File: src/rtl/gpio_pad_arbiter.sv
// rtl/gpio_pad_arbiter.sv - round-robin MCU/fabric arbiter for one shared GPIO pad with debounced button
// GPIO_ARB_BTN_LOCK_EN: each debounced press toggles fab_lock, which locks the MCU out of the pad.
`timescale 1ns/1ps
module gpio_pad_arbiter #(
  parameter int MAX_GRANT       = 1024,
  parameter int TA_CYCLES       = 2,
  parameter int DEBOUNCE_CYCLES = 250000
) (
  input  logic clk25,
  input  logic fpga_rst_n,
  input  logic mcu_req,
  input  logic mcu_out,
  input  logic mcu_oe_n,
  input  logic fab_req,
  input  logic fab_out,
  input  logic pad_in,
  input  logic button_n,
  output logic pad_out,
  output logic pad_oe_n,
  output logic mcu_in,
  output logic mcu_gnt,
  output logic fab_gnt,
  output logic btn_press,
  output logic fab_lock
);

  localparam logic [15:0] GRANT_LAST = 16'(MAX_GRANT - 1);
  localparam int TA_W = (TA_CYCLES > 1) ? $clog2(TA_CYCLES) : 1;
  localparam logic [TA_W-1:0] TA_LAST = TA_W'(TA_CYCLES - 1);
  localparam int DB_W = $clog2(DEBOUNCE_CYCLES + 1);
  localparam logic [DB_W-1:0] DB_LAST = DB_W'(DEBOUNCE_CYCLES - 1);

  typedef enum logic [1:0] {IDLE, GNT_MCU, GNT_FAB, TA} state_t;

  state_t          state, state_nxt;
  logic            last_fab, last_fab_nxt;
  logic [15:0]     grant_cnt;
  logic [TA_W-1:0] ta_cnt;
  logic            mcu_req_eff;

  logic [1:0]      btn_sync;
  logic            btn_level;
  logic [DB_W-1:0] db_cnt;

  assign mcu_in      = pad_in;
  assign mcu_req_eff = mcu_req & ~fab_lock;

  always_comb begin
    state_nxt    = state;
    last_fab_nxt = last_fab;
    pad_out      = 1'b0;
    pad_oe_n     = 1'b1;
    mcu_gnt      = 1'b0;
    fab_gnt      = 1'b0;
    case (state)
      IDLE: begin
        // On a tie the requester that did not own the pad last time wins.
        if (mcu_req_eff && (!fab_req || last_fab)) begin
          state_nxt    = GNT_MCU;
          last_fab_nxt = 1'b0;
        end else if (fab_req) begin
          state_nxt    = GNT_FAB;
          last_fab_nxt = 1'b1;
        end
      end
      GNT_MCU: begin
        pad_out  = mcu_out;
        pad_oe_n = mcu_oe_n;
        mcu_gnt  = 1'b1;
        if (!mcu_req || fab_lock || (grant_cnt == GRANT_LAST && fab_req))
          state_nxt = TA;
      end
      GNT_FAB: begin
        pad_out  = fab_out;
        pad_oe_n = 1'b0;
        fab_gnt  = 1'b1;
        if (!fab_req || (grant_cnt == GRANT_LAST && mcu_req_eff))
          state_nxt = TA;
      end
      TA: begin
        if (ta_cnt == TA_LAST)
          state_nxt = IDLE;
      end
      default: state_nxt = IDLE;
    endcase
  end

  always_ff @(posedge clk25 or negedge fpga_rst_n) begin
    if (!fpga_rst_n) begin
      state     <= IDLE;
      last_fab  <= 1'b1;
      grant_cnt <= 16'd0;
      ta_cnt    <= '0;
    end else begin
      state    <= state_nxt;
      last_fab <= last_fab_nxt;
      if (state == IDLE)
        grant_cnt <= 16'd0;
      else if ((state == GNT_MCU || state == GNT_FAB) && grant_cnt != GRANT_LAST)
        grant_cnt <= grant_cnt + 16'd1;
      ta_cnt <= (state == TA) ? ta_cnt + TA_W'(1) : '0;
    end
  end

  // Debounce: the accepted level moves only after DEBOUNCE_CYCLES consecutive disagreeing samples.
  always_ff @(posedge clk25 or negedge fpga_rst_n) begin
    if (!fpga_rst_n) begin
      btn_sync  <= 2'b11;
      btn_level <= 1'b1;
      db_cnt    <= '0;
      btn_press <= 1'b0;
    end else begin
      btn_sync  <= {btn_sync[0], button_n};
      btn_press <= 1'b0;
      if (btn_sync[1] != btn_level) begin
        if (db_cnt == DB_LAST) begin
          btn_level <= btn_sync[1];
          db_cnt    <= '0;
          btn_press <= btn_level;
        end else begin
          db_cnt <= db_cnt + DB_W'(1);
        end
      end else begin
        db_cnt <= '0;
      end
    end
  end

`ifdef GPIO_ARB_BTN_LOCK_EN
  always_ff @(posedge clk25 or negedge fpga_rst_n) begin
    if (!fpga_rst_n)
      fab_lock <= 1'b0;
    else if (btn_press)
      fab_lock <= ~fab_lock;
  end
`else
  assign fab_lock = 1'b0;
`endif

endmodule
File: config.mk
export PLATFORM = ihp-sg13g2
export DESIGN_NAME = gpio_pad_arbiter
export DESIGN_NICKNAME = d
export VERILOG_FILES = /design/src/rtl/gpio_pad_arbiter.sv
export SDC_FILE = /design/constraint.sdc
export NUM_CORES = 1
export LEC_CHECK = 0
export ABC_CLOCK_PERIOD_IN_PS = 1600
export BUFFER_PORTS_ARGS = -buffer_cell sg13g2_buf_2
export CORE_MARGIN = 24
export CORE_UTILIZATION = 60
export DETAILED_ROUTE_END_ITERATION = 6
export GPL_ROUTABILITY_DRIVEN = 0
export PLACE_DENSITY = 0.9
export SLEW_MARGIN = 40
export SYNTH_ARGS = -nofsm -noshare
export SYNTH_HDL_FRONTEND = slang
export SYNTH_SLANG_ARGS = --single-unit
File: constraint.sdc
create_clock -name clk25 -period 1.6 [get_ports clk25]
set_clock_uncertainty 0.15 [all_clocks]
set_input_delay 0 -clock clk25 [delete_from_list [all_inputs] [get_ports clk25]]
set_output_delay 0 -clock clk25 [all_outputs]
set_load 0.01 [all_outputs]
* After elaboration in Yosys (flattened, before gate mapping)
Index checks and enable logic that the tools add are counted.
Storage, ports and cells: register bits after elaboration 42, output and inout port bits 7, word-level logic and storage cells 57
Cells by class: $add $sub $neg 3, eq/ne operators 11, mux-type cells 19, reductions and logical operators 16
Operators by type and width (number):
- 18-bit 2-to-1 mux | 2
- 16-bit 2-to-1 mux | 2
- 18-bit by 1-bit adder with 18-bit output, second input constant | 1
- 18-bit equality test, second input constant | 1
- 16-bit by 1-bit adder with 16-bit output, second input constant | 1
- 16-bit by 10-bit equality test with 1-bit output, second input constant | 1
- 16-bit by 10-bit inequality test with 1-bit output, second input constant | 1
- 2-bit 2-to-1 mux | 5
- 2-bit one-hot mux with 4 select lines | 1
- 1-bit 2-to-1 mux | 7
- 2-bit inequality test, second input constant | 3
- 2-bit equality test, second input constant | 2
- 1-bit logical AND | 4
- 1-bit logical OR | 4
- 1-bit one-hot mux with 2 select lines | 2
- 2-bit AND reduction | 2
- 4-bit AND reduction | 1
- 2-bit nonzero test | 2
- 3-bit inequality test, second input constant | 1
- 2-bit by 1-bit equality test with 1-bit output, second input constant | 1
- 1-bit zero test | 2
- 2-bit zero test | 1
- 1-bit adder, second input constant | 1
- 1-bit inequality test | 1

* Longest topological paths before layout
Gate-level depths: netlist (run 1).
word-level depth 5, gate-level depth with buffers 6

* Worst setup path before layout (run 1)
No wires, ideal clock.
path kind reg2reg, from register db_cnt[1], to register db_cnt[16], setup time 141 ps, arrival time 1063 ps, required time 1309 ps, path slack 246 ps, cell stages (with the launch flop) 5, path buffers 0, path through dfrbpq_1 nand4_1 nor4_1 mux2_1 nor4_1
Between the ends: word-level cells in the longest chain between the ends 3, elaborated cells on any way between the ends 4, those cells by class add/sub (1); eq/ne (1); mux (2)
Ends and longest elaborated chain:
- from (decl) | RTL line 43 | logic [DB_W-1:0] db_cnt;
- from (signal assigned) | RTL line 121 | db_cnt <= db_cnt + DB_W'(1);
- 18-bit by 1-bit adder with 18-bit output / 18-bit equality test (equally long branches) | RTL line 121, 116
- 18-bit 2-to-1 mux * | RTL line 116 | if (db_cnt == DB_LAST) begin
- 18-bit 2-to-1 mux * | RTL line 115 | if (btn_sync[1] != btn_level) begin
Every way passes the cells marked *; elsewhere a longest branch is shown, timed or not. A chain may end at the register's enable or synchronous reset.

* Worst setup path in the final report (run 1)
from register db_cnt[9], to register db_cnt[17]
The elaborated chain is that of the path after synthesis.

==> results of run 1 <==
-- routing by layer --
layer	vias to the layer above	share of wire	GRT usage
Metal2	881	0.56	0.153
Metal5	-	0	0
Metal3	70	0.39	0.0785
Metal4	0	0.045	0
Metal1	1022	-	-
-- state kept, by name (all words and copies together) (netlist names) --
| register | flops |
|---|---|
| btn_level | 1 |
| last_fab | 1 |
| ta_cnt | 1 |
| btn_press | 1 |
| btn_sync | 2 |
| db_cnt | 18 |
| state | 2 |
| grant_cnt | 16 |
-- repair_timing --
action                     4_1_cts  5_1_grt
setup endpoints to repair        0        1
resized for setup                0        1
hold buffers                     6        0
hold endpoints to repair         9        0
-- Yosys cell counts (all sizes together) --
cell / count / area, um2
xnor2: 7 / 102
or2: 3 / 27.2
a21o: 1 / 12.7
buf: 13 / 112
or3: 6 / 81.6
inv: 12 / 65.3
mux2: 3 / 54.4
nand3: 12 / 109
nor4: 13 / 152
nor2b: 6 / 54.4
dfrbpq: 42 / 2060
a21oi: 22 / 200
nand4: 15 / 163
tielo: 1 / 7.26
nand2: 14 / 102
or4: 5 / 74.4
nor3: 10 / 90.7
and4: 4 / 58.1
and3: 2 / 25.4
nand3b: 1 / 12.7
nand2b: 5 / 45.4
and2: 11 / 99.8
a221oi: 6 / 87.1
xor2: 7 / 102
a22oi: 1 / 10.8
nor2: 22 / 163
o21ai: 9 / 81.6
-- worst max path at each step --
stage               cells after the start  startpoint  slack (ps)         end
finish                                  4   db_cnt[9]         130  db_cnt[17]
global route                            4   db_cnt[5]          20  db_cnt[16]
CTS                                     6    state[1]         110    last_fab
detailed placement                      4   db_cnt[9]         160  db_cnt[17]
global placement                        4   db_cnt[9]         220  db_cnt[16]
floorplan                               4   db_cnt[1]         250  db_cnt[16]
-- layout make-up --
class / count / area share
Clock inverter: 6 / 0.00713
Clock buffer: 9 / 0.0285
Multi-Input combinational cell: 185 / 0.418
Inverter: 12 / 0.0143
Timing Repair Buffer: 41 / 0.0816
Sequential cell: 42 / 0.449
Tie cell: 1 / 0.00158
-- power breakdown --
group	internal [W]	switching, W
clock network	0.000218	0.000239
logic	0.000184	0.000276
registers	0.00158	0.0000788
total	0.00198	0.000594
-- metrics by stage --
step / utilization / instances / power [W] / setup slack [ps]
after CTS: 0.694 / 296 / 0.00258 / 110
after floorplan: - / 253 / 0.00193 / 246
final: 0.695 / 296 / 0.00257 / 130
after global routing: 0.695 / 296 / 0.00271 / 20.8
after detailed placement: 0.655 / 275 / 0.00210 / 162
after global placement: 0.655 / 275 / 0.00208 / 218
-- critical path, delay by kind of cell, from the launching register on --
family,cells,cell delay [ps]
AND/OR/NAND/NOR,3,720
multiplexers,1,240
flip-flops,1,220
-- cell families (layout without fill, tap and decap cells) --
family	after synthesis	count (layout)
simple gates	129	129
flops	42	42
compound gates	39	39
buf+inv	25	68
xor+xnor	14	14
mux	3	3
other cells	1	1
==> summary.md, run 1 <==
| Metric | Value |
|---|---|
| Antenna violations before repair | `0` |
| Max Root-Sink Buffers | `2` |
| # rows | `21` |
| Area occupied by registers | `2060 um2` |
| Largest family of logic cells by synthesized area | `simple AND/OR/NAND/NOR gates` |
| Syn Inst Count | `253` |
| Root buf cell | `buf_4` |
| Crit path largest cell delay | `360 ps` |
| Tightest Hold Check Type | `flop to flop` |
| Critical Path Most Common Cell | `nor4_1` |
| # Post-CTS Setup Buffers | `0` |
| First-pass GRT wire length | `11100 um` |
| Min Tclk post-route | `1470 ps` |
| Via Count | `1973` |
| Detailed Routing Iterations Pass 1 | `4` |
| Die Ht | `131 um` |
| Area fraction in compound gates after synthesis | `0.0944` |
| R2R cell count | `4` |
| Peak VDD IR | `0.00390 V` |
| CP Data Required Time | `1540 ps` |
| Startpoint types | `flop` |
| HP Start | `btn_sync[0]` |
| Synth Net Count | `262` |
| GRT Residual Overflow | `0` |
| R2r setup slk | `130 ps` |
| Total track usage | `0.0557` |
| Max H-tree Level | `3` |
| Most common cell after layout, fill and taps aside | `dfrbpq_1` |
| Total clock sinks | `42` |
| Xor/xnor share of the synthesized area | `0.0490` |
| Worst endpoint data arrival time | `1410 ps` |
| Post-synthesis sequential area ratio | `0.496` |
| Post-synthesis simple-gate area fraction | `0.303` |
| Wirelength per Cell | `22.0 um` |
| Detailed placement HPWL | `4810 um` |
| Pins over their fanout limit | `0` |
| WHS Endpoint | `btn_sync[1]` |
| DP Area | `4310 um2` |
| Vias in the first global route | `1870` |
| Reg-to-Reg End | `db_cnt[17]` |
| Antenna cell count | `0` |
| Core area | `6590 um2` |
| DIE AREA | `17200 um2` |
| DRT iter0 DRCs | `144` |
| Total setup violations reported at the end of the flow | `0` |
| Design Area, Final | `4580 um2` |
| Relative slew slack | `0.858` |
| Multiplexer share of the synthesized area | `0.0131` |
| Final Hold Fails | `0` |
| Metal3 Wirelength | `2560 um` |
| Fmax | `0.680 GHz` |
| Pwr per Cell Area | `562 nW/um2` |
| Vias per cell | `6.67` |
| Hold Slack | `49.1 ps` |
| Chip Width | `131 um` |
| Crit Path Max Fanout | `4` |
| Netlist cell types | `33` |
| Slew Viols, Final | `0` |
| Synth Cell Area | `4150 um2` |
| TritonCTS Buffers | `9` |
| Net count, final | `301` |
| Num ports | `16` |
| Drt drc | `0` |
| Well tap count | `0` |
| Multi-input logic area | `1910 um2` |
| DRT Wirelength | `6500 um` |
| CTS clock-pin slew for the worst setup and hold paths | `40 ps` |
| Syn avg cell area | `16.4 um2` |
| Initial Util | `0.630` |
| Share of post-route cells with drive strength above 1 | `0.0946` |
| Fillers | `308` |
| Maxcap violations | `0` |
| Outcome | `completed` |
| Largest net degree at the start of global routing | `9` |
| Worst Hold Depth | `0` |
| Max stage delay cell, worst path | `nor4_1` |
| WL Metal2 | `3650 um` |
| Crit Path Category | `flop to flop` |
| Number of synthesized register bits | `42` |
| Critical R2R Launch | `db_cnt[9]` |
| Kind of end point of the critical path | `flop` |
| Cells along the critical path | `nand4_1, nor4_1, mux2_1, nor4_1` |
| Area grow syn2layout | `10.3%` |
| Fin crit share | `0.919` |
| Pleak | `149 nW` |
| Most frequent cells in the layout | `dfrbpq_1, buf_1, a21oi_1` |
| Port Buf Inserts | `12` |
| Metal4 Wirelength | `294 um` |
| CTS tree | `built` |
| Worst Tran Pin Value | `355 ps` |
| TNS Setup | `0 ps` |
| Clk Latency, worst-skew pair | `230 ps` |
| Synth Warn # | `1` |
| Antenna viol nets, final | `0` |
| RSZ-0062 raised after global routing | `false` |
No activity file was read; power rests on OpenSTA's default activity.
==> run 2: changes to the inputs <==
--- a/config.mk
+++ b/config.mk
@@ -5,13 +5,13 @@
 export SDC_FILE = /design/constraint.sdc
 export NUM_CORES = 1
 export LEC_CHECK = 0
-export ABC_CLOCK_PERIOD_IN_PS = 1600
+export ABC_CLOCK_PERIOD_IN_PS = 1700
 export BUFFER_PORTS_ARGS = -buffer_cell sg13g2_buf_2
 export CORE_MARGIN = 24
-export CORE_UTILIZATION = 60
+export CORE_UTILIZATION = 64
 export DETAILED_ROUTE_END_ITERATION = 6
 export GPL_ROUTABILITY_DRIVEN = 0
-export PLACE_DENSITY = 0.9
+export PLACE_DENSITY = 0.94
 export SLEW_MARGIN = 40
 export SYNTH_ARGS = -nofsm -noshare
 export SYNTH_HDL_FRONTEND = slang
==> constraint.sdc (replaced) <==
create_clock -name clk25 -period 1.7 [get_ports clk25]
set_clock_uncertainty 0.15 [all_clocks]
set_input_delay 0 -clock clk25 [delete_from_list [all_inputs] [get_ports clk25]]
set_output_delay 0 -clock clk25 [all_outputs]
set_load 0.01 [all_outputs]
==> run 2 against run 1 <==
Effect of this change: final cell count down 0.34%; design area up 0.12%; maximum frequency down 3.8%; register-to-register slack better by 40 ps; worst hold slack worse by 11 ps; largest power group unchanged; non-clock buffer count down 1.
==> summary.md, run 2 (same netlist as run 1, synthesis figures left out) <==
| Metric | Value |
|---|---|
| Crit Path Category | `flop to flop` |
| Maxcap violations | `0 (unchanged)` |
| # rows | `20 (-4.8%)` |
| Wirelength per Cell | `23.9 um (+8.7%)` |
| Fmax | `0.654 GHz (-3.8%)` |
| Root buf cell | `buf_4` |
| Share of post-route cells with drive strength above 1 | `0.0949 (+0.000321)` |
| Max H-tree Level | `3 (unchanged)` |
| Most common cell after layout, fill and taps aside | `dfrbpq_1` |
| Hold Slack | `38.1 ps (-10.9 ps)` |
| CTS tree | `built` |
| Antenna viol nets, final | `0 (unchanged)` |
| Antenna cell count | `0 (unchanged)` |
| First-pass GRT wire length | `11800 um (+5.9%)` |
| Worst Tran Pin Value | `399 ps (+44.2 ps)` |
| Pleak | `118 nW (-21%)` |
| Total clock sinks | `42 (unchanged)` |
| Clk Latency, worst-skew pair | `230 ps (about the same)` |
| Cells resized by post-CTS repair | `0 (unchanged)` |
| Relative slew slack | `0.841 (-0.0176)` |
| Hold Buf Count CTS | `6 (unchanged)` |
| Via Count | `2007 (+1.7%)` |
| Num ports | `16 (unchanged)` |
| Crit Path Max Fanout | `4 (unchanged)` |
| Fillers | `251 (-19%)` |
| Antenna violations before repair | `0 (unchanged)` |
| Vias per cell | `6.80 (+2.1%)` |
| DIE AREA | `16500 um2 (-4.0%)` |
| DRT Wirelength | `7040 um (+8.3%)` |
| Most frequent cells in the layout | `dfrbpq_1, a21oi_1, nor2_1, buf_1, inv_1` |
| Worst endpoint data arrival time | `1460 ps (+50 ps)` |
| Drt drc | `0 (unchanged)` |
| Detailed placement HPWL | `5220 um (+8.4%)` |
| Initial Util | `0.685 (+0.0552)` |
| Biggest regs | `db_cnt x18, grant_cnt x16` |
| Kind of end point of the critical path | `flop` |
| Core area | `6060 um2 (-8.1%)` |
| Vias in the first global route | `1971 (+5.4%)` |
| Largest net degree at the start of global routing | `9 (unchanged)` |
| Fin crit share | `0.899 (-0.0197)` |
| TritonCTS Buffers | `9 (unchanged)` |
| Max reg flops | `18 (unchanged)` |
| Chip Width | `129 um (-2.0%)` |
| Total power | `0.00245 W (-4.9%)` |
| Peak VDD IR | `0.00606 V (+55%)` |
| CP Data Required Time | `1630 ps (+90 ps)` |
| Largest Register | `db_cnt` |
| Port Buf Inserts | `12 (unchanged)` |
| Startpoint types | `flop` |
| Pins over their fanout limit | `0 (unchanged)` |
| Final Util | `0.757 (+0.0618)` |
| DRT iter0 DRCs | `152 (+5.6%)` |
| TNS Setup | `0 ps (unchanged)` |
| Pwr per Cell Area | `533 nW/um2 (-5.0%)` |
| Multi-input logic area | `1910 um2 (-0.19%)` |
| Net count, final | `300 (-0.33%)` |
| Slew Viols, Final | `0 (unchanged)` |
| Final Hold Fails | `0 (unchanged)` |
| Die Ht | `129 um (-2.0%)` |
| Outcome | `completed` |
| RSZ-0062 raised after global routing | `false` |
| GRT Residual Overflow | `0 (unchanged)` |
| CTS clock-pin slew for the worst setup and hold paths | `50 ps (about the same)` |
| Min Tclk post-route | `1530 ps (+58.5 ps)` |
| Max Root-Sink Buffers | `2 (unchanged)` |
| Total track usage | `0.0634 (+0.00763)` |
| Area occupied by registers | `2060 um2 (unchanged)` |
| Detailed Routing Iterations Pass 1 | `4 (unchanged)` |
| Tightest Hold Check Type | `flop to flop` |
| # Post-CTS Setup Buffers | `0 (unchanged)` |
| Area grow syn2layout | `10.4%` |
| Total setup violations reported at the end of the flow | `0 (unchanged)` |
| Well tap count | `0 (unchanged)` |
## run 2: final timing paths
kind                             start          end  slack, ps  cells after the start
min                        btn_sync[0]  btn_sync[1]         40                      0
min reg2reg                btn_sync[0]  btn_sync[1]         40                      0
max in group asynchronous   fpga_rst_n   db_cnt[12]        710                      4
max                          db_cnt[9]   db_cnt[16]        170                      4
max reg2reg                  db_cnt[9]   db_cnt[16]        170                      4
min in group asynchronous   fpga_rst_n    db_cnt[3]        200                      2
## run 2: worst max-delay path: stages (launching register included)
cell and delay, ps:
dfrbpq_1 220, nand4_1 240, nor4_1 410, mux2_1 240
nor4_1 120
## run 2: report_power, final
part | internal [W] | switching (W) | total, W
Combinational | 0.000187 | 0.000259 | 0.000446
Clock | 0.000205 | 0.000229 | 0.000434
Sequential | 0.00148 | 0.0000819 | 0.00156
Total | 0.00188 | 0.000570 | 0.00245
## run 2: through the flow
stage / worst slack, ps / instance area, um2 / std cells
after global placement: 305 / 4320 / 274
after floorplan: 346 / 4150 / 253
final: 171 / 4580 / 295
after global routing: 77.6 / 4580 / 295
after CTS: 192 / 4580 / 295
after detailed placement: 200 / 4320 / 274
## run 2: area by class of cell
cell class	instances	area share
tie cells	1	0.00158
clock buffers	9	0.0285
inverters	12	0.0142
repair buffers	40	0.0835
multi-input cells	185	0.416
clock inverters	6	0.00712
flip-flops and latches	42	0.449
## run 2: layer usage
| metal | GRT usage | wire length, um | vias to the layer above |
|---|---|---|---|
| Metal1 | - | - | 1019 |
| Metal4 | 0.00401 | 379 | 0 |
| Metal5 | 0 | 0 | - |
| Metal2 | 0.168 | 3750 | 906 |
| Metal3 | 0.0914 | 2920 | 82 |
==> run 3: changes to the inputs <==
==> constraint.sdc (replaced) <==
create_clock -name clk25 -period 1.7 [get_ports clk25]
set_clock_uncertainty 0.15 [all_clocks]
set_input_delay 0.17 -clock clk25 [delete_from_list [all_inputs] [get_ports clk25]]
set_output_delay 0.17 -clock clk25 [all_outputs]
set_load 0.01 [all_outputs]
==> run 3 against run 2 <==
Effect of this change: global-route usage fell by 0.18 points; setup slack improved by 36 ps; worst hold slack improved by 7.5 ps; design area fell by 1.5%; maximum frequency rose by 2.4%; wire length fell by 3.2%; non-clock buffer count fell by 4; die area did not move; critical path type unchanged; largest cell class unchanged.
==> summary.md, run 3 (same netlist as run 1, synthesis figures left out) <==
| Metric | Value |
|---|---|
| Outcome | `completed` |
| Worst endpoint data arrival time | `1420 ps (-40 ps)` |
| Critical R2R Launch | `db_cnt[9]` |
| Total power | `0.00240 W (-1.8%)` |
| R2r setup slk | `210 ps (+40 ps)` |
| Core area | `6060 um2 (unchanged)` |
| Total setup violations reported at the end of the flow | `0 (unchanged)` |
| DIE AREA | `16500 um2 (unchanged)` |
| Vias in the first global route | `1938 (-1.7%)` |
| Max Root-Sink Buffers | `2 (unchanged)` |
| Crit Path Category | `flop to flop` |
| Worst setup path startpoint | `db_cnt[9]` |
| Detailed Routing Iterations Pass 1 | `4 (unchanged)` |
| # rows | `20 (unchanged)` |
| Chip Width | `129 um (unchanged)` |
| Maxcap violations | `0 (unchanged)` |
| Most common cell after layout, fill and taps aside | `dfrbpq_1` |
| Antenna cell count | `0 (unchanged)` |
| Peak VDD IR | `0.00432 V (-29%)` |
| Net count, final | `296 (-1.3%)` |
| Biggest regs | `db_cnt x18, grant_cnt x16` |
| Detailed placement HPWL | `5080 um (-2.7%)` |
| Relative slew slack | `0.856 (+0.0150)` |
| Final Hold Fails | `0 (unchanged)` |
| Pleak | `119 nW (+0.82%)` |
| Final Util | `0.745 (-0.0117)` |
| Port Buf Inserts | `12 (unchanged)` |
| Fillers | `270 (+7.6%)` |
| CTS tree | `built` |
| Largest Register | `db_cnt` |
| # Post-CTS Setup Buffers | `0 (unchanged)` |
| GRT Residual Overflow | `0 (unchanged)` |
| Worst Tran Pin Value | `361 ps (-37.7 ps)` |
| Max reg flops | `18 (unchanged)` |
| Wirelength per Cell | `23.4 um (-1.8%)` |
| Area occupied by registers | `2060 um2 (unchanged)` |
| Drt drc | `0 (unchanged)` |
| Clk Latency, worst-skew pair | `220 ps (about the same)` |
| Total clock sinks | `42 (unchanged)` |
| CP Data Required Time | `1630 ps (about the same)` |
| DRT iter0 DRCs | `139 (-8.6%)` |
| Multi-input logic area | `1910 um2 (unchanged)` |
| Startpoint types | `flop` |
| Die Ht | `129 um (unchanged)` |
| R2R cell count | `4 (unchanged)` |
| First-pass GRT wire length | `11500 um (-2.5%)` |
| Antenna violations before repair | `0 (unchanged)` |
| Worst Setup EP | `db_cnt[16]` |
| Share of total power in the clock network | `0.176 (-0.002)` |
| Kind of end point of the critical path | `flop` |
| Crit Path Max Fanout | `4 (unchanged)` |
| Hold Slack | `45.6 ps (+7.47 ps)` |
| Max H-tree Level | `3 (unchanged)` |
| Total track usage | `0.0616 (-0.00181)` |
| Switching power | `0.000559 W (-1.9%)` |
| Flop pwr share | `0.651 (+0.011)` |
| Sw frac | `0.233 (-0.000326)` |
| TNS Setup | `0 ps (unchanged)` |
| Cells resized by post-CTS repair | `0 (unchanged)` |
| Hold Buf Count CTS | `2 (-4)` |
| Non-filler instance count after layout | `291 (-1.4%)` |
| Root buf cell | `buf_4` |
| Internal power | `0.00184 W (-1.7%)` |
| Reg-to-Reg End | `db_cnt[16]` |
| Antenna viol nets, final | `0 (unchanged)` |
| Fin crit share | `0.878 (-0.0213)` |
| Num ports | `16 (unchanged)` |
| Slew Viols, Final | `0 (unchanged)` |
| Most frequent cells in the layout | `dfrbpq_1, a21oi_1, nor2_1` |
| Largest net degree at the start of global routing | `9 (unchanged)` |
| Placed cells | `273 (-0.36%)` |
| Fmax | `0.670 GHz (+2.4%)` |
| Combinational share of power | `0.173 (-0.009)` |
| DRT Wirelength | `6820 um (-3.2%)` |
| Via Count | `1998 (-0.45%)` |
| Vias per cell | `6.87 (+0.92%)` |
| TritonCTS Buffers | `9 (unchanged)` |
| RSZ-0062 raised after global routing | `false` |
| Min Tclk post-route | `1490 ps (-36.3 ps)` |
| Area grow syn2layout | `8.74%` |
| Initial Util | `0.685 (unchanged)` |
| Tightest Hold Check Type | `flop to flop` |
| Well tap count | `0 (unchanged)` |
| CTS clock-pin slew for the worst setup and hold paths | `50 ps (about the same)` |
| Pins over their fanout limit | `0 (unchanged)` |
| Pwr per Cell Area | `532 nW/um2 (-0.22%)` |
| Share of post-route cells with drive strength above 1 | `0.0962 (+0.00130)` |
run 3: cell count changes in the layout (fill, tap and decap cells not counted):
| cell | before | now |
|---|---|---|
| dlygate4sd3_1 | 6 | 3 |
| buf_8 | 1 | 0 |
| buf_2 | 12 | 13 |
| buf_1 | 21 | 20 |
run 3: power by group through the flow:
stage / combinational (W) / clock, W / sequential, W
6_report: 0.000416 / 0.000422 / 0.00156
3_3_place_gp: 0.000386 / 0 / 0.00157
5_1_grt: 0.000469 / 0.000467 / 0.00158
3_5_place_dp: 0.000406 / 0 / 0.00158
4_1_cts: 0.000412 / 0.000432 / 0.00156
2_1_floorplan: 0.000268 / 0 / 0.00155
run 3: worst min path at each step:
stage / start / endpoint / slack (ps) / depth (start not counted)
CTS: fpga_rst_n / db_cnt[2] / 7 / 1
detailed placement: btn_sync[0] / btn_sync[1] / 30 / 0
finish: btn_sync[0] / btn_sync[1] / 50 / 0
global route: btn_sync[0] / btn_sync[1] / 50 / 0
global placement: btn_sync[0] / btn_sync[1] / 30 / 0
floorplan: btn_sync[0] / btn_sync[1] / 30 / 0
run 3: final cells by class:
cell class / instances / share of cell area
clock inverter: 6 / 0.00723
clock buffer: 9 / 0.0289
sequential: 42 / 0.456
inverter: 12 / 0.0145
timing repair buffer: 36 / 0.0691
multi-input combinational: 185 / 0.423
tie: 1 / 0.00161
run 3: per-layer routing:
layer | routed length, um | GRT usage | vias up
Metal2 | 3370 | 0.157 | 897
Metal1 | - | - | 1017
Metal5 | 0 | 0 | -
Metal4 | 432 | 0.000860 | 0
Metal3 | 3020 | 0.0954 | 84
run 3: critical path, cell delays in order, from the launching register on:
cell      delay [ps]
dfrbpq_1         240
nand4_1          240
nor4_1           370
mux2_1           230
nor4_1           120
run 3: metrics by stage:
stage | cell area, um2 | worst slack [ps]
after CTS | 4500 | 241
after detailed placement | 4300 | 265
final | 4510 | 208
after floorplan | 4150 | 346
after global placement | 4300 | 307
after global routing | 4510 | 109
